File: src/rtl/shift_xfer_pkg.sv
// Shared types and helpers for the shift_xfer multi-lane shift engine.
package shift_xfer_pkg;

   typedef enum logic [1:0] {
      LANE_X1   = 2'd0,
      LANE_X2   = 2'd1,
      LANE_X4   = 2'd2,
      LANE_RSVD = 2'd3
   } lane_mode_e;

   typedef enum logic {
      ST_IDLE  = 1'b0,
      ST_SHIFT = 1'b1
   } state_e;

   // Bits moved per shift step for a lane mode, clamped to the physical lane count.
   // The reserved mode behaves as single-lane.
   function automatic int lane_step(input lane_mode_e mode, input int max_lanes);
      int s;
      case (mode)
         LANE_X2: s = 2;
         LANE_X4: s = 4;
         default: s = 1;
      endcase
      return (s > max_lanes) ? max_lanes : s;
   endfunction

endpackage

File: src/rtl/shift_xfer.sv
// shift_xfer: full-duplex 1/2/4-lane shift engine with programmable length.
// Transmit data leaves from the register top while received lane bits enter
// at the bottom, so rx_data ends up holding the received word right-aligned.
// Optional build macro SHIFT_XFER_LSB_FIRST_EN adds a lsb_first input that
// reverses the shift direction (transmit from bit 0, receive into the top).
module shift_xfer
   import shift_xfer_pkg::*;
#(
   parameter  int SIZE      = 32,
   parameter  int MAX_LANES = 4,
   localparam int CNT_W     = $clog2(SIZE + 1)
) (
   input  logic                 clk,
   input  logic                 rst,
   input  logic                 start,
   input  logic [SIZE-1:0]      tx_data,
   input  logic [CNT_W-1:0]     len,
   input  logic [1:0]           mode,
`ifdef SHIFT_XFER_LSB_FIRST_EN
   input  logic                 lsb_first,
`endif
   input  logic                 se,
   input  logic [MAX_LANES-1:0] rx_lanes,
   output logic [MAX_LANES-1:0] dout,
   output logic [SIZE-1:0]      rx_data,
   output logic                 busy,
   output logic                 done,
   output logic                 lst_cycle
);

   localparam logic [CNT_W-1:0] SIZE_C = CNT_W'(SIZE);

   state_e               state_q, state_d;
   logic [SIZE-1:0]      reg_q, reg_d;
   logic [CNT_W-1:0]     cnt_q, cnt_d;
   logic [CNT_W-1:0]     step_q, step_d;
   logic                 lsb_q, lsb_d;
   logic                 done_q, done_d;

   logic [CNT_W-1:0]     step_in_s;
   logic [CNT_W-1:0]     len_min_s;
   logic [CNT_W-1:0]     len_eff_s;
   logic                 lsb_in_s;
   logic [MAX_LANES-1:0] lane_mask_s;
   logic [SIZE-1:0]      rx_ext_s;
   logic [SIZE-1:0]      shift_msb_s;
   logic [SIZE-1:0]      shift_lsb_s;
   logic [SIZE-1:0]      top_s;

`ifdef SHIFT_XFER_LSB_FIRST_EN
   assign lsb_in_s = lsb_first;
`else
   assign lsb_in_s = 1'b0;
`endif

   // Requested step and effective length: clamp to SIZE, round down to a step multiple.
   assign step_in_s = CNT_W'(lane_step(lane_mode_e'(mode), MAX_LANES));
   assign len_min_s = (len > SIZE_C) ? SIZE_C : len;
   assign len_eff_s = len_min_s & ~(step_in_s - CNT_W'(1));

   // Active-lane mask for the latched step; unused lanes are forced to zero.
   always_comb begin
      lane_mask_s = '0;
      for (int i = 0; i < MAX_LANES; i++) begin
         lane_mask_s[i] = (CNT_W'(i) < step_q);
      end
   end

   // Shifted register images for both directions; rx_lanes[step-1] lands highest.
   assign rx_ext_s    = SIZE'(rx_lanes & lane_mask_s);
   assign shift_msb_s = (reg_q << step_q) | rx_ext_s;
   assign shift_lsb_s = (reg_q >> step_q) | (rx_ext_s << (SIZE_C - step_q));
   assign top_s       = reg_q >> (SIZE_C - step_q);

   // State register.
   always_ff @(posedge clk or posedge rst) begin
      if (rst) begin
         state_q <= ST_IDLE;
      end else begin
         state_q <= state_d;
      end
   end

   // Next-state logic: a non-empty start enters SHIFT, the final step returns to IDLE.
   always_comb begin
      state_d = state_q;
      case (state_q)
         ST_IDLE: begin
            if (start && (len_eff_s != '0)) state_d = ST_SHIFT;
            else                            state_d = ST_IDLE;
         end
         ST_SHIFT: begin
            if (se && (cnt_q == step_q)) state_d = ST_IDLE;
            else                         state_d = ST_SHIFT;
         end
         default: state_d = ST_IDLE;
      endcase
   end

   // Datapath next values: load on idle start, shift and count down on se while busy.
   always_comb begin
      reg_d  = reg_q;
      cnt_d  = cnt_q;
      step_d = step_q;
      lsb_d  = lsb_q;
      done_d = 1'b0;
      case (state_q)
         ST_IDLE: begin
            if (start) begin
               reg_d  = tx_data;
               cnt_d  = len_eff_s;
               step_d = step_in_s;
               lsb_d  = lsb_in_s;
               done_d = (len_eff_s == '0);
            end else begin
               done_d = 1'b0;
            end
         end
         ST_SHIFT: begin
            if (se) begin
               reg_d  = lsb_q ? shift_lsb_s : shift_msb_s;
               cnt_d  = cnt_q - step_q;
               done_d = (cnt_q == step_q);
            end else begin
               done_d = 1'b0;
            end
         end
         default: done_d = 1'b0;
      endcase
   end

   // Datapath registers.
   always_ff @(posedge clk or posedge rst) begin
      if (rst) begin
         reg_q  <= '0;
         cnt_q  <= '0;
         step_q <= '0;
         lsb_q  <= 1'b0;
         done_q <= 1'b0;
      end else begin
         reg_q  <= reg_d;
         cnt_q  <= cnt_d;
         step_q <= step_d;
         lsb_q  <= lsb_d;
         done_q <= done_d;
      end
   end

   // Outputs: status flags and the lane mux off the register edge being shifted out.
   always_comb begin
      busy      = (state_q == ST_SHIFT);
      lst_cycle = (state_q == ST_SHIFT) && (cnt_q == step_q);
      done      = done_q;
      rx_data   = reg_q;
      if (lsb_q) dout = reg_q[MAX_LANES-1:0] & lane_mask_s;
      else       dout = top_s[MAX_LANES-1:0] & lane_mask_s;
   end

endmodule

File: config.mk
export PLATFORM = ihp-sg13g2
export DESIGN_NAME = shift_xfer
export DESIGN_NICKNAME = d
export VERILOG_FILES = /design/src/rtl/shift_xfer_pkg.sv /design/src/rtl/shift_xfer.sv
export SDC_FILE = /design/constraint.sdc
export NUM_CORES = 1
export LEC_CHECK = 0
export BUFFER_PORTS_ARGS = -buffer_cell sg13g2_buf_1
export CAP_MARGIN = 0
export CORE_MARGIN = 20
export CORE_UTILIZATION = 50
export DETAILED_ROUTE_END_ITERATION = 8
export GPL_TIMING_DRIVEN = 0
export PLACE_DENSITY = 0.87
export SYNTH_ARGS = -nofsm -noshare
export SYNTH_HDL_FRONTEND = slang
export SYNTH_SLANG_ARGS = --single-unit
File: constraint.sdc
create_clock -name clk -period 1.2 [get_ports clk]
set_clock_uncertainty 0.15 [all_clocks]
set_input_delay 0.06 -clock clk [delete_from_list [all_inputs] [get_ports clk]]
set_output_delay 0.06 -clock clk [all_outputs]
set_load 0.01 [all_outputs]
==> flow_metrics.env, run 1 <==
export IMPL_syn_nets=472
export IMPL_synthXorXnorAreaFrac_pct=0.9209
export IMPL_first_global_vias=4210
export IMPL_nNetsFinal=680
export IMPL_cts_tree="built"
export IMPL_die_w_um=152.3
export IMPL_synth_compound_area_share_pct=17.69
export IMPL_diodes=0
export IMPL_worstPathRequired_ns=0.99
export IMPL_clkTransAtPathRegs_ns=0.05
export IMPL_start_util_pct=53.26
export IMPL_cts_buffers=9
export IMPL_vias=4310
export IMPL_place_area_um2=7183
export IMPL_drv_cap=0
export IMPL_layout_commonest_cell="buf_1"
export IMPL_route_metal3_wl_um=8485
export IMPL_grt_max_degree=9
export IMPL_clk_latency_ns=0.23
export IMPL_ys_top_cells_by_area="dfrbpq_1 (33%), mux2_1 (20%), o21ai_1 (7.9%)"
export IMPL_drv_fanout=0
export IMPL_power_density_nw_per_um2=1127
export IMPL_setup_violations=44
export IMPL_power_w=0.01009
export IMPL_final_period_utilization_pct=135.2
export IMPL_seqCellArea_um2=2114
export IMPL_synth_avg_cell_area_um2=14.87
export IMPL_antenna_found_initial=0
export IMPL_drt_drc_violations_left=0
export IMPL_multi_input_area_um2=3834
export IMPL_pin_count=87
export IMPL_grtUsageTotal_pct=11.06
export IMPL_dieArea_um2=23190
export IMPL_fmax_ghz=0.6165
export IMPL_worst_slew_pin_slew_ns=0.2952
export IMPL_n_tap_cell=0
export IMPL_start_kind="register"
export IMPL_drive_gt1_share_pct=18.43
export IMPL_rsz0062_at_grt="yes"
export IMPL_hpwl_um=13760
export IMPL_synth_simple_area_share_pct=20.49
export IMPL_yosysSeqAreaShare_pct=33.41
export IMPL_timing_final_max_slew_violations=0
export IMPL_htree_levels=3
export IMPL_syn_inst=424
export IMPL_holdCritPathClass="in2reg"
export IMPL_min_path_cells=4
export IMPL_clock_sinks=43
export IMPL_synth_comb_area_leader="simple AND/OR/NAND/NOR gates"
export IMPL_violations="setup timing"
export IMPL_min_period_ns=1.622
export IMPL_netlist_area_um2=6305
export IMPL_crit_fanout=4
export IMPL_fin_ws_ns=-0.4220
export IMPL_rr_worst_depth=12
export IMPL_firstDrtPassIters=5
export IMPL_synth_largest_area_cell="dfrbpq_1"
export IMPL_crit_path_end_kind="output pin"
export IMPL_peakVddDrop_uv=12250
export IMPL_cts_buffer_depth=2
export IMPL_synth_seq_cells=43
export IMPL_timing_slew_headroom_pct=88.23
export IMPL_grt_pass1_wl_um=29260
export IMPL_finalHoldViolCount=0
export IMPL_crit_type="reg2out"
export IMPL_drt_iter0_drc=492
export IMPL_outcome="finished with violations"
export IMPL_die_y_um=152.3
export IMPL_core_area_um2=11840
export IMPL_wl_um=20010
export IMPL_wl_metal2_um=9501
export IMPL_viasPerCell=6.787
export IMPL_core_rowCount=28
export IMPL_leakagePower_nw=271.1
export IMPL_wl_metal4_um=1936
export IMPL_cts_root_buf="buf_4"
export IMPL_worstPathArrival_ns=1.41
export IMPL_grt_overflow=0
export IMPL_final_cell_mix="buf_1 (121), mux2_1 (66), o21ai_1 (55)"
export IMPL_final_cell_area_um2=8952
export IMPL_ys_flop_type="dfrbpq_1"
export IMPL_gp_congestion=0.5753
export IMPL_synth_top_cell_area_share_pct=33.41
export IMPL_nFillCells=474
export IMPL_muxShareOfSynthArea_pct=19.57
export IMPL_antenna_left=0
export IMPL_syn_to_final_growth_pct=41.99
export IMPL_wl_per_cell_um=31.51
export IMPL_synth_cell_type_count=34
export IMPL_port_buffers=85
export IMPL_ys_warn_count=1
stage by stage:
step / worst slack [ns] / hold slack, ns / utilization [%] / instances / setup TNS [ns]
floorplan: 0.004127 / 0.02890 / - / 424 / 0
global placement: -0.3222 / 0.09914 / 58.48 / 509 / -14.94
detailed placement: -0.7641 / 0.1074 / 60.68 / 545 / -22.17
CTS: -0.3656 / 0.009716 / 73.91 / 628 / -8.765
global route: -0.4874 / 0.02591 / 75.63 / 635 / -14.95
finish: -0.4220 / 0.03868 / 75.63 / 635 / -12.94
path summary, 6_finish.rpt:
path / slack, ns / start / endpoint
setup reg to reg: -0.40 / step_q[0]$_DFFE_PP0P_ / rx_data[31]$_DFFE_PP0P_
min in group asynchronous: 0.11 / rst / rx_data[19]$_DFFE_PP0P_
max in group asynchronous: 0.44 / rst / rx_data[0]$_DFFE_PP0P_
setup / recovery: -0.42 / step_q[0]$_DFFE_PP0P_ / dout[0]
hold / removal: 0.04 / rx_lanes[1] / rx_data[1]$_DFFE_PP0P_
hold reg to reg: 0.20 / cnt_q[4]$_DFFE_PP0P_ / cnt_q[4]$_DFFE_PP0P_
kinds of logic (layout without fill, tap and decap cells):
group,after synthesis,in the layout
AO/OA/AOI/OAI,112,112
multiplexers,68,68
XOR/XNOR,4,4
flip-flops,43,43
AND/OR/NAND/NOR,149,149
buffers and inverters,48,259
layer usage:
layer | share of wire (%) | vias up | GRT usage (%)
Metal5 | 0.42 | - | 0
Metal2 | 47 | 2037 | 27.38
Metal3 | 42 | 301 | 17.00
Metal4 | 9.7 | 20 | 1.195
Metal1 | - | 1952 | -
synthesized netlist by cell type (all sizes together), types with 5 or more instances:
cell,instances
a21oi,31
a221oi,11
a22oi,11
and2,10
buf,34
dfrbpq,43
inv,14
mux2,68
nand2,29
nand2b,35
nand3,5
nor2,38
nor2b,6
nor3,11
nor4,5
o21ai,55
or2,5
registers in the layout, summed over array words and instances, names as in the netlist:
register and count:
done 1, rx_data 32, step_q 3, cnt_q 6, busy 1
what timing repair did:
item                                    CTS  global route
endpoints found under the hold margin    40             0
endpoints found under the setup margin   48            47
pin swaps                                23            29
setup buffers                            26            11
resized for setup                        92            33
hold buffers                             44             0
power by group:
part           internal (W)  total [W]  switching [W]
clock              0.000288   0.000634       0.000345
combinational       0.00327    0.00628        0.00301
sequential          0.00276    0.00317       0.000417
total               0.00632     0.0101        0.00377
critical path, cell delays in order, from the launching register on:
cell      delay [ns]
dfrbpq_2        0.21
buf_16          0.08
buf_16          0.07
buf_16          0.07
buf_16          0.07
buf_16          0.07
o21ai_1         0.13
a21o_1          0.16
nand2_1         0.06
a22oi_1         0.13
buf_2           0.12
cell type report:
type / count / area share, %
Buffer: 33 / 5.574
Clock buffer: 9 / 1.459
Clock inverter: 5 / 0.3040
Inverter: 14 / 0.9526
Multi-Input combinational cell: 333 / 42.83
Sequential cell: 43 / 23.61
Timing Repair Buffer: 198 / 25.27
No activity file was read; power rests on OpenSTA's default activity.
==> run 2, diff against run 1 <==
- CORE_UTILIZATION: 50 -> 40
- PLACE_DENSITY: 0.87 -> 0.74
==> run 2 against run 1 <==
The flow still finishes with violations (setup timing). Non-clock buffer count shrank 1. Sequential share of layout area shrank 0.054 points. Count of clock-buffer cells in the layout unchanged. Worst hold slack worse by 0.028 ns. Die area increased by 18%. Design area grew 0.14%. Critical path type unchanged.
==> flow_metrics.env, run 2 (synthesized netlist as in run 1, its figures left out) <==
export IMPL_power_w=0.01003
export IMPL_crit_fanout=4
export IMPL_crit_path_end_kind="output pin"
export IMPL_min_period_ns=1.622
export IMPL_worst_slew_pin_slew_ns=0.2987
export IMPL_dpl_worst_slack_ns=-0.7710
export IMPL_start_util_pct=41.61
export IMPL_port_buffers=85
export IMPL_core_area_um2=15150
export IMPL_cts_buffer_depth=2
export IMPL_syn_to_final_growth_pct=42.19
export IMPL_vias=4098
export IMPL_gp_congestion=0.5410
export IMPL_first_global_vias=4075
export IMPL_crit_type="reg2out"
export IMPL_final_period_utilization_pct=135.2
export IMPL_clock_sinks=43
export IMPL_pin_count=87
export IMPL_start_kind="register"
export IMPL_finalHoldViolCount=0
export IMPL_route_metal3_wl_um=8937
export IMPL_antenna_left=0
export IMPL_crit_path_frequent_cell="buf_16"
export IMPL_diodes=0
export IMPL_timing_slew_headroom_pct=88.09
export IMPL_grt_overflow=0
export IMPL_core_rowCount=32
export IMPL_final_cell_mix="buf_1 (120), mux2_1 (66), o21ai_1 (55)"
export IMPL_outcome="finished with violations"
export IMPL_setup_violations=45
export IMPL_holdCritPathClass="in2reg"
export IMPL_fin_ws_ns=-0.4225
export IMPL_htree_levels=3
export IMPL_wl_metal4_um=1326
export IMPL_nNetsFinal=679
export IMPL_dieArea_um2=27410
export IMPL_rsz0062_at_grt="yes"
export IMPL_cts_root_buf="buf_4"
export IMPL_clkTransAtPathRegs_ns=0.05
export IMPL_grtUsageTotal_pct=9.320
export IMPL_violations="setup timing"
export IMPL_drt_drc_violations_left=0
export IMPL_worstPathArrival_ns=1.41
export IMPL_timing_final_max_slew_violations=0
export IMPL_tns_ns=-10.36
export IMPL_wl_metal2_um=9349
export IMPL_peakVddDrop_uv=43460
export IMPL_final_cell_area_um2=8965
export IMPL_grt_pass1_wl_um=28610
export IMPL_die_y_um=165.6
export IMPL_hpwl_um=14190
export IMPL_antenna_found_initial=0
export IMPL_viasPerCell=6.464
export IMPL_drt_iter0_drc=282
export IMPL_cts_tree="built"
export IMPL_drv_cap=0
export IMPL_cts_buffers=9
export IMPL_firstDrtPassIters=4
export IMPL_n_tap_cell=0
export IMPL_place_area_um2=7190
export IMPL_clk_latency_ns=0.24
export IMPL_fmax_ghz=0.6163
export IMPL_path_cells="buf_16 > buf_16 > buf_16 > buf_16 > buf_16 > o21ai_1 > a21o_1 > nand2_2 > a22oi_1 > buf_2"
export IMPL_slowest_stage="dfrbpq_2"
export IMPL_largest_reg_flops=32
export IMPL_wl_per_cell_um=31.02
export IMPL_grt_max_degree=9
export IMPL_drive_gt1_share_pct=18.61
export IMPL_max_stage_delay_ns=0.21
export IMPL_leakagePower_nw=468.7
export IMPL_wl_um=19670
export IMPL_worstPathRequired_ns=0.99
export IMPL_die_w_um=165.6
export IMPL_power_density_nw_per_um2=1118
export IMPL_drv_fanout=0
export IMPL_layout_commonest_cell="buf_1"
run 2: cell types whose count changed in the layout (fill, tap and decap cells not counted), sizes merged:
cell / before / now
dlygate4sd3: 43 / 44
buf: 197 / 195
run 2: per-stage QoR:
| stage | utilization, % | hold WS (ns) | cells |
|---|---|---|---|
| after detailed placement | 47.45 | 0.1060 | 546 |
| after global routing | 59.16 | 0.009020 | 634 |
| after floorplan | - | 0.02890 | 424 |
| after CTS | 57.75 | 0.006984 | 630 |
| final | 59.16 | 0.01115 | 634 |
| after global placement | 45.68 | 0.1034 | 509 |
run 2: cell type report:
type / instances / area (um2)
fillers: 785 / 6189
multi-input cells: 333 / 3834
repair buffers: 198 / 2324
flip-flops and latches: 43 / 2112
plain buffers: 32 / 455.4
clock buffers: 9 / 130.6
inverters: 14 / 81.65
clock inverters: 5 / 27.22
run 2: critical path: cells and delay by family (launching register included):
family	cells	cell delay, ns
buffers and inverters	6	0.48
AOI/OAI and AO/OA	3	0.42
DFF	1	0.21
and+or+nand+nor	1	0.06
run 2: path summary, 6_finish.rpt:
kind	from	depth (start not counted)	end	slack, ns
max reg2reg	step_q[0]$_DFFE_PP0P_	12	cnt_q[2]$_DFFE_PP0P_	-0.37
max	step_q[0]$_DFFE_PP0P_	10	dout[0]	-0.42
min in group asynchronous	rst	3	rx_data[18]$_DFFE_PP0P_	0.05
min	rx_lanes[1]	4	rx_data[1]$_DFFE_PP0P_	0.01
max in group asynchronous	rst	4	cnt_q[4]$_DFFE_PP0P_	0.45
min reg2reg	rx_data[2]$_DFFE_PP0P_	2	rx_data[2]$_DFFE_PP0P_	0.17
run 2: power by group:
group          internal [W]  switching (W)
logic               0.00326        0.00295
registers           0.00275       0.000413
clock network      0.000289       0.000361
total               0.00631        0.00372
run 2: metal layers:
layer	global-route usage, %	part of all wire (%)	up-vias
Metal1	-	-	1942
Metal2	22.02	48	1915
Metal3	15.31	45	228
Metal4	0.6713	6.7	13
Metal5	0.06607	0.28	-
run 2: what timing repair did:
item                                    in CTS  in global routing
cloned                                       0                  0
setup buffers                               27                  9
endpoints found under the setup margin      47                 47
pin swaps                                   23                 27
hold buffers                                44                  0
gates resized for setup                     89                 41
hold endpoints to repair                    40                  0
==> run 3, diff against run 2 <==
- PLACE_DENSITY: 0.74 -> 0.71
- SKIP_LAST_GASP: default -> 1
- clock period: 1.2 -> 1.9 ns (I/O delays scaled with it)
==> run 3 against run 2 <==
The flow finishes with violations (hold timing). Global-route usage fell by 0.49 points. Setup slack better by 0.50 ns. Core utilization is 6.0 points lower. Final cell count is 5.4% lower. Wire length is 8.9% lower. Design area down 10%. Critical path type unchanged. Critical endpoint unchanged. Largest power group unchanged.
==> flow_metrics.env, run 3 (synthesized netlist as in run 1, its figures left out) <==
export IMPL_outcome="finished with violations"
export IMPL_violations="hold timing"
export IMPL_antenna_left=0
export IMPL_final_cell_mix="buf_1 (129), mux2_1 (68), o21ai_1 (55)"
export IMPL_crit_path_frequent_cell="buf_2"
export IMPL_port_buffers=85
export IMPL_slowest_stage="dfrbpq_1"
export IMPL_power_w=0.005598
export IMPL_layout_commonest_cell="buf_1"
export IMPL_start_kind="register"
export IMPL_finalHoldViolCount=1
export IMPL_antenna_found_initial=0
export IMPL_crit_fanout=8
export IMPL_tns_ns=0
export IMPL_grtUsageTotal_pct=8.834
export IMPL_drv_fanout=0
export IMPL_seq_power_share_pct=35.6
export IMPL_wl_metal2_um=8276
export IMPL_fin_cells=600
export IMPL_clock_sinks=43
export IMPL_p_switching_w=0.002092
export IMPL_postCtsSetupRepairBufs=0
export IMPL_rsz0062_at_grt="yes"
export IMPL_timing_slew_headroom_pct=87.30
export IMPL_vias=3844
export IMPL_setup_violations=0
export IMPL_wl_um=17910
export IMPL_viasPerCell=6.407
export IMPL_die_w_um=165.6
export IMPL_cp_top_family="buffers and inverters"
export IMPL_drt_drc_violations_left=0
export IMPL_grt_pass1_wl_um=27160
export IMPL_route_metal3_wl_um=8550
export IMPL_cts_root_buf="buf_4"
export IMPL_max_stage_delay_ns=0.22
export IMPL_whs_ns=-0.00007019
export IMPL_min_period_ns=1.823
export IMPL_p_sw_share_pct=37.37
export IMPL_wl_metal4_um=1044
export IMPL_leakagePower_nw=488.0
export IMPL_drv_cap=0
export IMPL_dp_cells=546
export IMPL_worstPathArrival_ns=1.58
export IMPL_comb_power_share_pct=57.2
export IMPL_core_area_um2=15150
export IMPL_first_global_vias=4016
export IMPL_crit_path_end_kind="output pin"
export IMPL_seqCellArea_um2=2108
export IMPL_nFillCells=920
export IMPL_clkTransAtPathRegs_ns=0.05
export IMPL_gp_congestion=0.5228
export IMPL_worstPathRequired_ns=1.65
export IMPL_grt_overflow=0
export IMPL_start_util_pct=41.61
export IMPL_fin_ws_ns=0.07712
export IMPL_wl_per_cell_um=29.85
export IMPL_syn_to_final_growth_pct=27.65
export IMPL_largest_reg_flops=32
export IMPL_grt_max_degree=9
export IMPL_diodes=0
export IMPL_clk_latency_ns=0.24
export IMPL_worst_slew_pin_slew_ns=0.3184
export IMPL_dpl_worst_slack_ns=-0.1157
export IMPL_htree_levels=3
export IMPL_nNetsFinal=645
export IMPL_cts_buffer_depth=2
export IMPL_fmax_ghz=0.5486
export IMPL_final_period_utilization_pct=95.94
export IMPL_peakVddDrop_uv=10920
export IMPL_p_int_w=0.003505
export IMPL_cts_buffers=9
export IMPL_holdCritPathClass="in2reg"
export IMPL_drt_iter0_drc=272
export IMPL_pin_count=87
export IMPL_path_cells="buf_2 > buf_1 > buf_2 > buf_1 > a21o_1 > nand2_1 > a22oi_1 > buf_2"
export IMPL_cts_tree="built"
export IMPL_power_density_nw_per_um2=695.5
export IMPL_crit_type="reg2out"
export IMPL_die_y_um=165.6
export IMPL_clkPwrFrac_pct=7.2
export IMPL_hpwl_um=14480
export IMPL_dieArea_um2=27410
export IMPL_drive_gt1_share_pct=7.833
export IMPL_n_tap_cell=0
export IMPL_timing_final_max_slew_violations=0
export IMPL_firstDrtPassIters=4
export IMPL_core_rowCount=32
export IMPL_multi_input_area_um2=3700
export IMPL_cp_num_buf_inv=5
==> run 3: cell type report <==
cell class | count | share of cell area (%)
flip-flops and latches | 43 | 26.19
clock buffers | 9 | 1.623
clock inverters | 5 | 0.3381
plain buffers | 34 | 5.185
repair buffers | 162 | 19.68
multi-input cells | 333 | 45.96
inverters | 14 | 1.014
==> run 3: per-layer routing <==
metal / vias to the layer above / part of all wire, % / track usage, %
Metal5: - / 0.22 / 0
Metal4: 8 / 5.8 / 0.8894
Metal3: 162 / 48 / 14.76
Metal2: 1795 / 46 / 20.37
Metal1: 1879 / - / -
==> run 3: repair_timing <==
item / 4_1_cts / 5_1_grt
resized for setup: 8 / 4
cloned: 0 / 0
hold buffers: 39 / 1
endpoints found under the setup margin: 4 / 3
pin swaps: 0 / 1
hold endpoints to repair: 37 / 1
==> run 3: path summary, 6_finish.rpt <==
| check | startpoint | end | slack (ns) | cells past startpoint |
|---|---|---|---|---|
| worst max-delay path | step_q[1]$_DFFE_PP0P_ | dout[0] | 0.08 | 8 |
| worst min-delay path | rx_lanes[0] | rx_data[0]$_DFFE_PP0P_ | -0.00007 | 4 |
| worst max register to register | step_q[2]$_DFFE_PP0P_ | rx_data[3]$_DFFE_PP0P_ | 0.14 | 8 |
| worst min register to register | rx_data[31]$_DFFE_PP0P_ | rx_data[31]$_DFFE_PP0P_ | 0.19 | 2 |
| max in group asynchronous | rst | rx_data[20]$_DFFE_PP0P_ | 1.03 | 5 |
| min in group asynchronous | rst | rx_data[18]$_DFFE_PP0P_ | 0.05 | 3 |
==> run 3: metrics by stage <==
stage          cell area [um2]  util (%)
2_1_floorplan             6305         -
3_3_place_gp              6922     45.68
3_5_place_dp              7190     47.45
4_1_cts                   8011     52.86
5_1_grt                   8049     53.11
6_report                  8049     53.11
==> run 3: tightest hold or removal path: cells and delay by family <==
kind            cells  cell delay (ns)
mux                 1             0.11
simple gates        1             0.04
buf+inv             1             0.05
compound gates      1             0.06
==> run 3: power groups by stage <==
stage	sequential, W	combinational, W	clock, W
after detailed placement	0.00200	0.00304	0
final	0.00199	0.00320	0.000402
after global routing	0.00203	0.00345	0.000440
after global placement	0.00199	0.00285	0
after floorplan	0.00198	0.00215	0
after CTS	0.00199	0.00315	0.000405
